## src/rtl/irq_bus_scheduler_if.sv

```systemverilog
// irq_bus_scheduler_if
//   Bundles the request/grant signals of irq_bus_scheduler.
//   master : request source / grant consumer (drives en, req_*, irq_ack)
//   slave  : the scheduler (drives irq_valid, irq_bus, irq_chan, pend_*, timeout_err)
//   en          channel enable shared by all buses
//   req_a/b/c   request pulses, one bit per channel
//   irq_ack     consumer accepts the current grant
//   irq_valid   grant presented
//   irq_bus     granted bus (0=A 1=B 2=C)
//   irq_chan    granted channel index
//   pend_a/b/c  raw pending registers
//   timeout_err one-cycle pulse when a grant times out
interface irq_bus_scheduler_if #(
   parameter int unsigned NCH = 9
);
   logic [NCH-1:0] en;
   logic [NCH-1:0] req_a;
   logic [NCH-1:0] req_b;
   logic [NCH-1:0] req_c;
   logic           irq_ack;
   logic           irq_valid;
   logic [1:0]     irq_bus;
   logic [3:0]     irq_chan;
   logic [NCH-1:0] pend_a;
   logic [NCH-1:0] pend_b;
   logic [NCH-1:0] pend_c;
   logic           timeout_err;

   modport master (
      output en, req_a, req_b, req_c, irq_ack,
      input  irq_valid, irq_bus, irq_chan, pend_a, pend_b, pend_c, timeout_err
   );

   modport slave (
      input  en, req_a, req_b, req_c, irq_ack,
      output irq_valid, irq_bus, irq_chan, pend_a, pend_b, pend_c, timeout_err
   );
endinterface

```

## src/rtl/irq_bus_scheduler.sv

```systemverilog
// irq_bus_scheduler
//   Latches request pulses from buses A/B/C, masks them with the shared
//   channel enable and grants one request at a time (A > B > C, lowest
//   channel first) under a valid/ack handshake with an ack timeout.
//   clk    rising-edge clock
//   rst_n  asynchronous active-low reset
//   bus    irq_bus_scheduler_if.slave (requests in, grant/pending out)
module irq_bus_scheduler #(
   parameter int unsigned NCH         = 9,
   parameter int unsigned ACK_TIMEOUT = 15
) (
   input logic                clk,
   input logic                rst_n,
   irq_bus_scheduler_if.slave bus
);

   typedef enum logic {
      ST_IDLE,
      ST_GRANT
   } state_t;

   state_t         r_state;
   logic [7:0]     r_timer;
   logic           r_valid;
   logic [1:0]     r_bus;
   logic [3:0]     r_chan;
   logic           r_timeout;
   logic [NCH-1:0] r_pend_a;
   logic [NCH-1:0] r_pend_b;
   logic [NCH-1:0] r_pend_c;

   logic [NCH-1:0] w_elig_a;
   logic [NCH-1:0] w_elig_b;
   logic [NCH-1:0] w_elig_c;
   logic           w_found;
   logic [1:0]     w_win_bus;
   logic [3:0]     w_win_chan;
   logic           w_accept;
   logic [NCH-1:0] w_onehot;
   logic [NCH-1:0] w_clr_a;
   logic [NCH-1:0] w_clr_b;
   logic [NCH-1:0] w_clr_c;

   assign w_elig_a = r_pend_a & bus.en;
   assign w_elig_b = r_pend_b & bus.en;
   assign w_elig_c = r_pend_c & bus.en;

   // Scan lowest priority first so that later hits override earlier ones:
   // the final winner is the highest bus, lowest channel.
   always_comb begin
      w_found    = 1'b0;
      w_win_bus  = 2'd0;
      w_win_chan = 4'd0;
      for (int unsigned i = NCH; i > 0; i--) begin
         if (w_elig_c[i-1]) begin
            w_found    = 1'b1;
            w_win_bus  = 2'd2;
            w_win_chan = 4'(i - 1);
         end
      end
      for (int unsigned i = NCH; i > 0; i--) begin
         if (w_elig_b[i-1]) begin
            w_found    = 1'b1;
            w_win_bus  = 2'd1;
            w_win_chan = 4'(i - 1);
         end
      end
      for (int unsigned i = NCH; i > 0; i--) begin
         if (w_elig_a[i-1]) begin
            w_found    = 1'b1;
            w_win_bus  = 2'd0;
            w_win_chan = 4'(i - 1);
         end
      end
   end

   assign w_accept = (r_state == ST_GRANT) && bus.irq_ack;

   always_comb begin
      w_onehot = '0;
      for (int unsigned i = 0; i < NCH; i++) begin
         if (r_chan == 4'(i)) w_onehot[i] = 1'b1;
      end
   end

   assign w_clr_a = (w_accept && r_bus == 2'd0) ? w_onehot : '0;
   assign w_clr_b = (w_accept && r_bus == 2'd1) ? w_onehot : '0;
   assign w_clr_c = (w_accept && r_bus == 2'd2) ? w_onehot : '0;

   always_ff @(posedge clk or negedge rst_n) begin
      if (!rst_n) begin
         r_state   <= ST_IDLE;
         r_timer   <= '0;
         r_valid   <= 1'b0;
         r_bus     <= '0;
         r_chan    <= '0;
         r_timeout <= 1'b0;
         r_pend_a  <= '0;
         r_pend_b  <= '0;
         r_pend_c  <= '0;
      end else begin
         // Clear first, then OR in new requests: a same-cycle request survives the ack.
         r_pend_a  <= (r_pend_a & ~w_clr_a) | bus.req_a;
         r_pend_b  <= (r_pend_b & ~w_clr_b) | bus.req_b;
         r_pend_c  <= (r_pend_c & ~w_clr_c) | bus.req_c;
         r_timeout <= 1'b0;
         case (r_state)
            ST_IDLE: begin
               if (w_found) begin
                  r_valid <= 1'b1;
                  r_bus   <= w_win_bus;
                  r_chan  <= w_win_chan;
                  r_timer <= '0;
                  r_state <= ST_GRANT;
               end
            end
            ST_GRANT: begin
               if (bus.irq_ack) begin
                  r_valid <= 1'b0;
                  r_state <= ST_IDLE;
               end else if (r_timer == 8'(ACK_TIMEOUT - 1)) begin
                  r_timeout <= 1'b1;
                  r_valid   <= 1'b0;
                  r_state   <= ST_IDLE;
               end else begin
                  r_timer <= r_timer + 8'd1;
               end
            end
            default: begin
               r_valid <= 1'b0;
               r_state <= ST_IDLE;
            end
         endcase
      end
   end

   assign bus.irq_valid   = r_valid;
   assign bus.irq_bus     = r_bus;
   assign bus.irq_chan    = r_chan;
   assign bus.timeout_err = r_timeout;
   assign bus.pend_a      = r_pend_a;
   assign bus.pend_b      = r_pend_b;
   assign bus.pend_c      = r_pend_c;

endmodule

```

## src/flat_wrapper.sv

```systemverilog
// flat-port wrapper written by rule: the top's interface ports become plain ports
module irq_bus_scheduler_flat 
#(
   parameter int unsigned NCH         = 9,
   parameter int unsigned ACK_TIMEOUT = 15
)
  (clk, rst_n, bus_en, bus_req_a, bus_req_b, bus_req_c, bus_irq_ack, bus_irq_valid, bus_irq_bus, bus_irq_chan, bus_pend_a, bus_pend_b, bus_pend_c, bus_timeout_err);
  irq_bus_scheduler_if #(.NCH(NCH)) bus_i ();
  input logic clk;
  input logic rst_n;
  input wire logic [$bits(bus_i.en)-1:0] bus_en;
  input wire logic [$bits(bus_i.req_a)-1:0] bus_req_a;
  input wire logic [$bits(bus_i.req_b)-1:0] bus_req_b;
  input wire logic [$bits(bus_i.req_c)-1:0] bus_req_c;
  input wire logic [$bits(bus_i.irq_ack)-1:0] bus_irq_ack;
  output wire logic [$bits(bus_i.irq_valid)-1:0] bus_irq_valid;
  output wire logic [$bits(bus_i.irq_bus)-1:0] bus_irq_bus;
  output wire logic [$bits(bus_i.irq_chan)-1:0] bus_irq_chan;
  output wire logic [$bits(bus_i.pend_a)-1:0] bus_pend_a;
  output wire logic [$bits(bus_i.pend_b)-1:0] bus_pend_b;
  output wire logic [$bits(bus_i.pend_c)-1:0] bus_pend_c;
  output wire logic [$bits(bus_i.timeout_err)-1:0] bus_timeout_err;
  assign bus_i.en = bus_en;
  assign bus_i.req_a = bus_req_a;
  assign bus_i.req_b = bus_req_b;
  assign bus_i.req_c = bus_req_c;
  assign bus_i.irq_ack = bus_irq_ack;
  assign bus_irq_valid = bus_i.irq_valid;
  assign bus_irq_bus = bus_i.irq_bus;
  assign bus_irq_chan = bus_i.irq_chan;
  assign bus_pend_a = bus_i.pend_a;
  assign bus_pend_b = bus_i.pend_b;
  assign bus_pend_c = bus_i.pend_c;
  assign bus_timeout_err = bus_i.timeout_err;
  irq_bus_scheduler #(.NCH(NCH), .ACK_TIMEOUT(ACK_TIMEOUT)) u_core (.clk(clk), .rst_n(rst_n), .bus(bus_i));
endmodule
```

## config.mk

```make
export PLATFORM = ihp-sg13g2
export DESIGN_NAME = irq_bus_scheduler_flat
export DESIGN_NICKNAME = d
export VERILOG_FILES = /design/src/rtl/irq_bus_scheduler_if.sv /design/src/rtl/irq_bus_scheduler.sv /design/src/flat_wrapper.sv
export SDC_FILE = /design/constraint.sdc
export NUM_CORES = 1
export LEC_CHECK = 0
export ABC_AREA = 1
export BUFFER_PORTS_ARGS = -buffer_cell sg13g2_buf_2
export CAP_MARGIN = 20
export CORE_ASPECT_RATIO = 0.8
export CORE_MARGIN = 20
export CORE_UTILIZATION = 43
export CTS_CLUSTER_SIZE = 7
export DETAILED_ROUTE_END_ITERATION = 7
export PLACE_DENSITY_LB_ADDON = 0.15
export REMOVE_ABC_BUFFERS = 1
export SLEW_MARGIN = 20
export SYNTH_ARGS = -nofsm -noshare
export SYNTH_HDL_FRONTEND = slang
export SYNTH_SLANG_ARGS = --single-unit
```

## constraint.sdc

```tcl
create_clock -name clk -period 1.5 [get_ports clk]
set_input_delay 0.3 -clock clk [delete_from_list [all_inputs] [get_ports clk]]
set_output_delay 0.3 -clock clk [all_outputs]
set_load 0.03 [all_outputs]
```

* Word level (Yosys, flattened, before mapping)
Cells that the tools add are included.
** Storage, ports and cells
- Input port bits :: 39
- Output and inout bits :: 35
- Logic and storage cells :: 155
- Register bits after elaboration :: 44
** Operators by class
- Multiplexer cells :: 108
- Bitwise operators :: 13
- Reductions and logical operators :: 9
- $add $sub $neg :: 1
- Equality and inequality tests :: 15
** Operators by type and width (number)
- $mux 4 :: 27
- $and 9x9->9 :: 6
- $mux 2 :: 27
- $mux 1 :: 45
- $mux 9 :: 3
- $not 9->9 :: 3
- $or 9x9->9 :: 3
- $mux 8 :: 3
- $eq 4x3->1 const B :: 4
- $pmux 8 s2 :: 1
- $add 8x1->8 const B :: 1
- $eq 4x2->1 const B :: 2
- $eq 8x4->1 const B :: 1
- $eq 4x1->1 const B :: 1
- $eq 4x4->1 const B :: 1
- $logic_and 1x1->1 :: 4
- $logic_not 4->1 :: 1
- $ne 2x2->1 const B :: 2
- $pmux 1 s2 :: 2
- $reduce_and 2->1 :: 2
- $ne 3x3->1 const B :: 1
- $reduce_and 3->1 :: 1
- $eq 2x1->1 const B :: 1
- $eq 2x2->1 const B :: 1
- 3 further kinds :: 3

* Depth between registers and ports, before layout
Gate-level depths: netlist of the first run.
- Depth after elaboration :: 30
- Gate-level depth with buffers :: 26
- Gate-level depth less buffers :: 26

* Worst setup path after synthesis of the first run
Ideal clock, no wire load.
- Path type :: register to register
- From :: reg u_core.r_pend_b[0], in the netlist u_core.bus.pend_b[0]
- To :: reg u_core.r_timer[7]
- Data arrival time :: 1426 ps
- Cell stages (with the launch flop) :: 25
- Library setup time :: 126 ps
- Data required time :: 1374 ps
- Clock period less this slack :: 1552 ps
- Buffers on the path :: 0
- Setup slack :: -52 ps
- Cells stage by stage :: dfrbpq_1 inv_2 o21ai_1 nor2_1 nand2_2 inv_2 nand2_2 nor2b_2 nor2_2 inv_1 nand2_2 inv_4 a21oi_2 nand2_2 inv_2 nand2_2 nor2_2 nand2_2 inv_2 nand2_2 inv_2 nand2_2 inv_2 nor2_1 nor3_2
** On the way
- Word-level cells in the longest chain between the ends :: 13
** RTL lines
- from (decl) :: RTL line irq_bus_scheduler.sv:29 : logic [NCH-1:0] r_pend_b;
- from (signal assigned) :: RTL line irq_bus_scheduler.sv:104 : r_pend_b <= (r_pend_b & ~w_clr_b) | bus.req_b;
- $and 9x9->9 :: RTL line irq_bus_scheduler.sv:45 : assign w_elig_b = r_pend_b & bus.en;
- $mux 1 :: RTL line irq_bus_scheduler.sv:62 : if (w_elig_b[i-1]) begin
- $mux 1 (9 in a row) :: RTL line irq_bus_scheduler.sv:69 : if (w_elig_a[i-1]) begin
- $ne 2x1->1 (no source line)
- $reduce_and 3->1 (no source line)
- to (signal assigned) :: RTL line irq_bus_scheduler.sv:126 : r_timer <= r_timer + 8'd1;
- to (decl) :: RTL line irq_bus_scheduler.sv:23 : logic [7:0] r_timer;
Every way passes these cells.
A chain may end at the register's enable or synchronous reset.

* Worst setup path after layout of the first run
Same ends and word-level chain as after synthesis.

==> results.yml, run 1 <==
floorplanning:
  initial_core_util_pct: 45.29
  dieArea_mm2: 0.01895
  ioPinCount: 74
  die_x_um: 149.0
  die_y_um: 127.2
  rows: 22
  nWellTaps: 0
  core_area_mm2: 0.009021
power:
  clkPwrFrac_pct: 16.1
  internal-power_mw: 2.220
  switching_share_pct: 28.03
  p_comb_share_pct: 26.7
  power_switching_uw: 864.6
  power_density_mw_per_mm2: 519.2
  power_mw: 3.085
  ir_worst_vdd_mv: 9.183
  pwr-share-seq_pct: 57.2
  p_leak_nw: 223.0
finish:
  instances_no_fill: 476
  final_common_cell: "buf_1"
  nets: 513
  num_antenna_cells: 0
  drive_gt1_share_pct: 37.18
  final_cell_mix: "buf_1 (112), buf_2 (77), nand2_2 (43)"
  design_area_mm2: 0.005940
  area_growth_pct: 45.38
grt:
  grt_pass1_vias: 2518
  grt_antenna_before_repair: 0
  grtUsageTotal_pct: 7.592
  gr-usage-metal4_pct: 0
  grt_overflow: 0
  grt_max_degree: 9
  grt-busiest-layer: "Metal2"
  grt_use_metal2_pct: 17.58
  grt_pass1_wl_um: 15540
  use_metal3_pct: 13.27
worst_setup_path:
  crit_path_start: "u_core.bus.pend_b[0]$_DFF_PN0_"
  crit_type: "flop to flop"
  r2r-start: "u_core.bus.pend_b[0]$_DFF_PN0_"
  crit_family: "simple AND/OR/NAND/NOR gates"
  crit_top_cell: "nand2_2"
  startpoint_type: "flop"
  critical-path-max-stage-delay_ns: 0.19
  crit_path_max_fanout: 3
  cp.buffers_inverters: 8
  crit_slowest_cell: "dfrbpq_2"
  cp.arrival_ns: 1.64
  required_ns: 1.62
  path_cells: "inv_2 > o21ai_1 > nor2_2 > nand2_2 > inv_2 > nand2_2 > nor2b_2 > nor2_2 > inv_2 > nand2_2 > inv_4 > a21oi_2 > nand2_2 > inv_2 > nand2_2 > nor2_2 > nand2_2 > inv_2 > nand2_2 > inv_4 > nand2_2 > inv_2 > nor2_2 > nor3_2"
  cp-end-kind: "flop"
  r2r_setup_slack_ns: -0.02
timing:
  rsz0062_at_grt: "true"
  tightestPinTransition_ns: 0.2275
  finalHoldViolCount: 0
  report.final.setup_viol: 2
  drv_fanout: 0
  maxSlewViolCount: 0
  max_freq_mhz: 657.8
  final.setup_skew_ns: 0.008739
  relSlewSlack_pct: 90.93
  fin_crit_sh_pct: 101.3
  fin_crit_ns: 1.520
  setup_ws_ns: -0.02018
synth:
  ys_types: 24
  syn_avg_cell_area_um2: 14.70
  syn_inst: 278
  synth_area_mm2: 0.004086
  seq_area_frac_synth_pct: 52.75
  ys.warnings.count: 1
  synth_seq_cells: 44
clocking:
  cts_buffers: 9
  cts_buffer_depth: 2
  root_buffer: "buf_4"
  clock_sinks: 44
  insertion_delay_ns: 0.25
  clkTransAtPathRegs_ns: 0.05
  htreeDepth: 3
  cts_tree: "built"
detailed_routing:
  drt_iter0_drc: 127
  totalWireLength_um: 10600
  ant_nets: 0
  drc_errors: 0
  via_per_inst: 5.145
  dr.pass1.iters: 4
  avgRoutedWirePerCell_um: 22.27
  vias: 2449
place:
  dp.cells: 422
  place_area_mm2: 0.005265
  gp_routability_congestion: 0.5289
  dpl.hpwl_um: 8016
  portBuffers: 73
run_status:
  violations: "setup timing"
  status: "finished with violations"
worst_hold_path:
  worstHoldStart: "bus_req_b[5]"
  worstHoldPathType: "input pin to flop"
job:
  cap_violations: 0
[layout make-up]
class / count / area (um2)
clock inverter: 4 / 21.77
clock buffer: 9 / 130.6
inverter: 29 / 186.9
sequential: 44 / 2192
timing repair buffer: 189 / 1511
multi-input combinational: 201 / 1898
fill: 497 / 3081
[kinds of logic (layout without fill, tap and decap cells)]
logic type	count (synthesis)	after routing	synth area share, %
compound gates	45	45	10.26
buf+inv	33	231	5.018
flops	44	44	52.75
simple gates	156	156	31.97
[flip-flops by register name, summed over array words and instances (netlist names)]
signal	flops
u_core.bus.pend_a	9
u_core.bus.pend_b	9
u_core.bus.pend_c	9
u_core.r_timer	8
u_core.bus.irq_chan	4
u_core.bus.irq_bus	2
u_core.bus.irq_valid	1
u_core.bus.timeout_err	1
u_core.r_state	1
[power by group through the flow]
stage	sequential (mW)	combinational (mW)	clock (mW)
2_1_floorplan	1.83	0.312	0
3_3_place_gp	1.77	0.701	0
3_5_place_dp	1.77	0.705	0
4_1_cts	1.76	0.765	0.508
5_1_grt	1.77	0.911	0.559
6_report	1.77	0.823	0.496
[stage by stage]
stage / utilization [%] / hold slack [ns] / setup slack [ns] / setup TNS [ns]
finish: 65.85 / 0.2079 / -0.02018 / -0.04006
global route: 65.85 / 0.1763 / -0.1643 / -0.7896
CTS: 62.79 / 0.1961 / -0.001162 / -0.001162
detailed placement: 58.37 / 0.2818 / -0.2041 / -1.037
global placement: 58.37 / 0.2836 / -0.1916 / -1.013
floorplan: - / 0.2849 / -0.1400 / -0.2949
[cell usage after synthesis, drive strengths merged]
cell    number  area share [%]
a21o         1            0.31
nand2b      27             6.0
nor4         1            0.27
nor2        20             3.8
inv         29             4.3
nand4        4             1.1
a22oi        1            0.27
o21ai       37             8.2
nor2b        3            0.75
nor3         9             2.2
dfrbpq      44              53
nand3       13             2.9
nand3b       1            0.31
or2          1            0.22
a21oi        6             1.5
nand2       77              14
buf          4            0.71
[per-layer routing]
| metal | wire (um) | vias to the layer above |
|---|---|---|
| Metal1 | - | 1329 |
| Metal2 | 5286 | 1063 |
| Metal3 | 4968 | 57 |
| Metal4 | 346 | 0 |
| Metal5 | 0 | - |
[final timing paths]
kind / endpoint / depth (start not counted)
worst max-delay path: u_core.r_timer[7]$_DFFE_PN0P_ / 24
min in group asynchronous: u_core.bus.pend_a[8]$_DFF_PN0_ / 1
worst min register to register: u_core.bus.irq_valid$_DFFE_PN0P_ / 2
max in group asynchronous: u_core.bus.timeout_err$_DFF_PN0_ / 3
worst min-delay path: u_core.bus.pend_b[5]$_DFF_PN0_ / 2
worst max register to register: u_core.r_timer[7]$_DFFE_PN0P_ / 24
[timing repair]
| action | 4_1_cts | 5_1_grt |
|---|---|---|
| pin swaps | 3 | 15 |
| setup buffers | 23 | 23 |
| hold buffers | 0 | 0 |
| gates resized for setup | 28 | 44 |
| endpoints found under the setup margin | 2 | 11 |
Note: power is estimated with default switching activity, not from simulation.
==> inputs of run 2 (changes only) <==
--- a/config.mk
+++ b/config.mk
@@ -10,7 +10,7 @@
 export CAP_MARGIN = 20
 export CORE_ASPECT_RATIO = 0.8
 export CORE_MARGIN = 20
-export CORE_UTILIZATION = 43
+export CORE_UTILIZATION = 35
 export CTS_CLUSTER_SIZE = 7
 export DETAILED_ROUTE_END_ITERATION = 7
 export PLACE_DENSITY_LB_ADDON = 0.15
==> results.yml, run 2 (synthesized netlist as in run 1, its figures left out) <==
grt:
  grt_pass1_wl_um: 15280
  grt_overflow: 0
  grt_pass1_vias: 2391
  grtUsageTotal_pct: 6.441
  grt_max_degree: 9
  grt_antenna_before_repair: 0
worst_setup_path:
  endpoint: "u_core.r_timer[7]$_DFFE_PN0P_"
  crit_path_max_fanout: 3
  ff2ff_path_depth: 24
  startpoint_type: "flop"
  cp.buffers_inverters: 8
  crit_family: "simple AND/OR/NAND/NOR gates"
  r2r_setup_slack_ns: -0.02
  critical-path-max-stage-delay_ns: 0.20
  reg2reg_to: "u_core.r_timer[7]$_DFFE_PN0P_"
  r2r-start: "u_core.bus.pend_b[0]$_DFF_PN0_"
  crit_path_start: "u_core.bus.pend_b[0]$_DFF_PN0_"
  crit_top_cell: "nand2_2"
  crit_type: "flop to flop"
  crit_cells: 24
  cp.arrival_ns: 1.63
  cp-end-kind: "flop"
  required_ns: 1.61
  path_cells: "inv_4 > o21ai_1 > nor2_2 > nand2_2 > inv_2 > nand2_2 > nor2b_2 > nor2_2 > inv_2 > nand2_2 > inv_4 > a21oi_2 > nand2_2 > inv_2 > nand2_2 > nor2_2 > nand2_2 > inv_2 > nand2_2 > inv_2 > nand2_2 > inv_2 > nor2_2 > nor3_2"
  crit_slowest_cell: "dfrbpq_2"
power:
  pwr-share-seq_pct: 58.3
  p_comb_share_pct: 25.6
  power_switching_uw: 825.3
  switching_share_pct: 27.37
  internal-power_mw: 2.190
  ir_worst_vdd_mv: 16.82
  power_mw: 3.016
  power_density_mw_per_mm2: 531.5
  clkPwrFrac_pct: 16.1
  p_leak_nw: 350.0
floorplanning:
  rows: 24
  nWellTaps: 0
  initial_core_util_pct: 37.38
  core_area_mm2: 0.01093
  dieArea_mm2: 0.02197
  ioPinCount: 74
  die_y_um: 136.6
  die_x_um: 160.8
detailed_routing:
  drt_iter0_drc: 73
  vias: 2246
  ant_nets: 0
  routed-wl-metal4_um: 44
  wl_metal2_um: 5023
  metal3WireLength_um: 5107
  avgRoutedWirePerCell_um: 22.71
  totalWireLength_um: 10180
  drc_errors: 0
  dr.pass1.iters: 4
  via_per_inst: 5.013
finish:
  final_common_cell: "buf_1"
  drive_gt1_share_pct: 35.27
  num_antenna_cells: 0
  nets: 485
  final_cell_mix: "buf_1 (85), buf_2 (76), nand2_1 (44)"
  area_growth_pct: 38.85
  fillers: 686
timing:
  tns_ns: -0.02610
  rsz0062_at_grt: "true"
  tightestPinTransition_ns: 0.2453
  fin_crit_ns: 1.524
  fin_crit_sh_pct: 101.6
  relSlewSlack_pct: 90.22
  max_freq_mhz: 656.3
  final.setup_skew_ns: 0.004690
  maxSlewViolCount: 0
  setup_ws_ns: -0.02377
  finalHoldViolCount: 0
  report.final.setup_viol: 2
  drv_fanout: 0
run_status:
  violations: "setup timing"
  status: "finished with violations"
clocking:
  clkTransAtPathRegs_ns: 0.05
  clock_sinks: 44
  cts_tree: "built"
  cts_buffer_depth: 2
  root_buffer: "buf_4"
  hold_buffers: 0
  insertion_delay_ns: 0.23
  cts_buffers: 9
  htreeDepth: 3
place:
  gp_routability_congestion: 0.5292
  post-place-ws_ns: -0.2007
  portBuffers: 73
  dpl.hpwl_um: 8439
worst_hold_path:
  worstHoldPathType: "input pin to flop"
job:
  cap_violations: 0
## run 2: layout make-up
type                    count  area (um2)  area share [%]
multi-input cells         201        1849           32.59
clock buffers               9       130.6           2.303
clock inverters             4       21.77          0.3838
flip-flops and latches     44        2183           38.47
inverters                  29       183.3           3.230
repair buffers            161        1306           23.03
## run 2: per-stage QoR
stage | cells | hold WS (ns) | util (%) | area [um2]
after floorplan | 274 | 0.2849 | - | 4057
after detailed placement | 421 | 0.2887 | 48.11 | 5258
after global placement | 421 | 0.2881 | 48.11 | 5258
final | 448 | 0.2198 | 51.91 | 5674
after global routing | 448 | 0.1979 | 51.91 | 5674
after CTS | 443 | 0.2078 | 50.45 | 5514
## run 2: how the worst min path moves through the flow
stage	start	endpoint	slack (ns)	cells past startpoint
2_1_floorplan	u_core.r_timer[3]$_DFFE_PN0P_	u_core.r_timer[3]$_DFFE_PN0P_	0.28	2
3_3_place_gp	u_core.bus.irq_valid$_DFFE_PN0P_	u_core.bus.irq_valid$_DFFE_PN0P_	0.29	2
4_1_cts	bus_req_c[5]	u_core.bus.pend_c[5]$_DFF_PN0_	0.21	2
3_5_place_dp	u_core.bus.irq_valid$_DFFE_PN0P_	u_core.bus.irq_valid$_DFFE_PN0P_	0.29	2
6_report	bus_req_c[5]	u_core.bus.pend_c[5]$_DFF_PN0_	0.22	2
5_1_grt	bus_req_a[3]	u_core.bus.pend_a[3]$_DFF_PN0_	0.20	2
## run 2: power groups by stage
| stage | logic, mW | clock network (mW) | registers, mW |
|---|---|---|---|
| after detailed placement | 0.709 | 0 | 1.77 |
| after global routing | 0.859 | 0.540 | 1.77 |
| after floorplan | 0.312 | 0 | 1.83 |
| after global placement | 0.706 | 0 | 1.77 |
| final | 0.771 | 0.485 | 1.76 |
| after CTS | 0.751 | 0.500 | 1.75 |
## run 2: repair_timing
item,4_1_cts,5_1_grt
endpoints found under the setup margin,3,10
resized for setup,13,40
setup buffers,9,7
pin swaps,2,7
## run 2: routing by layer
layer | track usage, % | part of all wire (%) | vias to the layer above
Metal1 | - | - | 1270
Metal2 | 14.57 | 49 | 964
Metal5 | 0 | 0 | -
Metal3 | 11.57 | 50 | 12
Metal4 | 0 | 0.43 | 0
==> inputs of run 3 (changes only) <==
--- a/config.mk
+++ b/config.mk
@@ -13,6 +13,7 @@
 export CORE_UTILIZATION = 35
 export CTS_CLUSTER_SIZE = 7
 export DETAILED_ROUTE_END_ITERATION = 7
+export HOLD_SLACK_MARGIN = 0.08
 export PLACE_DENSITY_LB_ADDON = 0.15
 export REMOVE_ABC_BUFFERS = 1
 export SLEW_MARGIN = 20
==> constraint.sdc (replaced) <==
create_clock -name clk -period 1.6 [get_ports clk]
set_input_delay 0.32 -clock clk [delete_from_list [all_inputs] [get_ports clk]]
set_output_delay 0.32 -clock clk [all_outputs]
set_load 0.03 [all_outputs]
==> results.yml, run 3 (synthesized netlist as in run 1, its figures left out) <==
finish:
  fillers: 691
  final_common_cell: "buf_2"
  drive_gt1_share_pct: 31.63
  design_area_mm2: 0.005472
  num_antenna_cells: 0
  area_growth_pct: 33.93
  nets: 467
  final_cell_mix: "buf_2 (75), buf_1 (68), nand2_1 (56)"
worst_setup_path:
  required_ns: 1.71
  startpoint_type: "flop"
  crit_path_max_fanout: 3
  cp.arrival_ns: 1.63
  cp-end-kind: "flop"
  crit_type: "flop to flop"
power:
  switching_share_pct: 27.45
  p_comb_share_pct: 24.4
  ir_worst_vdd_mv: 8.735
  power_switching_uw: 766.9
  p_leak_nw: 358.0
  clkPwrFrac_pct: 16.6
  power_density_mw_per_mm2: 510.6
  internal-power_mw: 2.027
  power_mw: 2.794
  pwr-share-seq_pct: 58.9
timing:
  max_freq_mhz: 657.7
  drv_fanout: 0
  relSlewSlack_pct: 90.98
  whs_ns: 0.2302
  fin_crit_sh_pct: 95.03
  final.setup_skew_ns: 0.008826
  finalHoldViolCount: 0
  maxSlewViolCount: 0
  report.final.setup_viol: 0
  rsz0062_at_grt: "true"
  tightestPinTransition_ns: 0.2262
  fin_crit_ns: 1.520
clocking:
  htreeDepth: 3
  clkTransAtPathRegs_ns: 0.05
  cts_buffers: 9
  cts_tree: "built"
  cts_buffer_depth: 2
  insertion_delay_ns: 0.24
  clock_sinks: 44
  root_buffer: "buf_4"
  hold_buffers: 0
detailed_routing:
  drt_iter0_drc: 82
  drc_errors: 0
  via_per_inst: 5.228
  avgRoutedWirePerCell_um: 23.31
  dr.pass1.iters: 4
  ant_nets: 0
  vias: 2248
  totalWireLength_um: 10030
grt:
  grtUsageTotal_pct: 6.359
  grt_pass1_vias: 2359
  grt_pass1_wl_um: 14980
  grt_antenna_before_repair: 0
  grt_max_degree: 9
  grt_overflow: 0
place:
  portBuffers: 73
  gp_routability_congestion: 0.5304
  place_area_mm2: 0.005178
  dpl.hpwl_um: 8367
floorplanning:
  core_area_mm2: 0.01093
  die_y_um: 136.6
  dieArea_mm2: 0.02197
  nWellTaps: 0
  die_x_um: 160.8
  rows: 24
  ioPinCount: 74
  initial_core_util_pct: 37.38
worst_hold_path:
  worstHoldPathType: "input pin to flop"
run_status:
  status: "finished clean"
job:
  cap_violations: 0
[run 3: critical path, cell delays in order, from the launching register on]
cell	delay, ns
dfrbpq_2	0.19
inv_2	0.03
o21ai_1	0.13
nor2_2	0.08
nand2_2	0.04
inv_2	0.03
nand2_2	0.04
nor2b_2	0.04
nor2_2	0.05
inv_1	0.04
nand2_2	0.05
inv_4	0.03
a21oi_2	0.07
nand2_2	0.06
inv_2	0.04
nand2_2	0.05
nor2_2	0.07
nand2_2	0.05
inv_2	0.04
nand2_2	0.05
inv_2	0.04
nand2_2	0.05
inv_2	0.05
nor2_2	0.03
nor3_2	0.05
[run 3: metrics by stage]
step / cells / TNS, ns / worst slack (ns) / util, %
after floorplan: 274 / -0.08671 / -0.05999 / -
final: 430 / 0 / 0.07954 / 50.07
after global routing: 430 / -0.1030 / -0.07953 / 50.07
after CTS: 423 / 0 / 0.06043 / 48.77
after global placement: 410 / -0.3502 / -0.1113 / 47.38
after detailed placement: 410 / -0.3495 / -0.1271 / 47.38
[run 3: final timing paths]
kind                                                   from                                to  slack (ns)  depth (start not counted)
setup / recovery             u_core.bus.pend_b[0]$_DFF_PN0_     u_core.r_timer[7]$_DFFE_PN0P_        0.08                         24
hold / removal                                 bus_req_b[5]    u_core.bus.pend_b[5]$_DFF_PN0_        0.23                          2
setup reg to reg             u_core.bus.pend_b[0]$_DFF_PN0_     u_core.r_timer[7]$_DFFE_PN0P_        0.08                         24
hold reg to reg            u_core.bus.irq_valid$_DFFE_PN0P_  u_core.bus.irq_valid$_DFFE_PN0P_        0.31                          2
max in group asynchronous                             rst_n    u_core.bus.pend_b[7]$_DFF_PN0_        0.88                          3
min in group asynchronous                             rst_n    u_core.bus.pend_c[2]$_DFF_PN0_        0.34                          1
[run 3: repair_timing]
| item | in CTS | in global routing |
|---|---|---|
| setup buffers | 0 | 7 |
| gates resized for setup | 0 | 30 |
| endpoints found under the setup margin | 0 | 6 |
[run 3: power groups by stage]
stage	registers [mW]	clock network [mW]	logic, mW
finish	1.65	0.464	0.683
global route	1.66	0.522	0.764
CTS	1.64	0.480	0.665
detailed placement	1.66	0	0.659
global placement	1.66	0	0.659
floorplan	1.72	0	0.293
[run 3: final cells by class]
type | instances | area [um2] | share of cell area, %
multi-input cells | 201 | 1794 | 32.79
flip-flops and latches | 44 | 2175 | 39.75
inverters | 29 | 176.0 | 3.216
clock inverters | 4 | 21.77 | 0.3979
repair buffers | 143 | 1174 | 21.45
clock buffers | 9 | 130.6 | 2.387
[run 3: routing by layer]
| metal | GRT usage (%) | routed length (um) | vias up |
|---|---|---|---|
| Metal3 | 11.64 | 5089 | 29 |
| Metal5 | 0 | 0 | - |
| Metal4 | 0 | 94 | 0 |
| Metal2 | 14.09 | 4841 | 987 |
| Metal1 | - | - | 1232 |
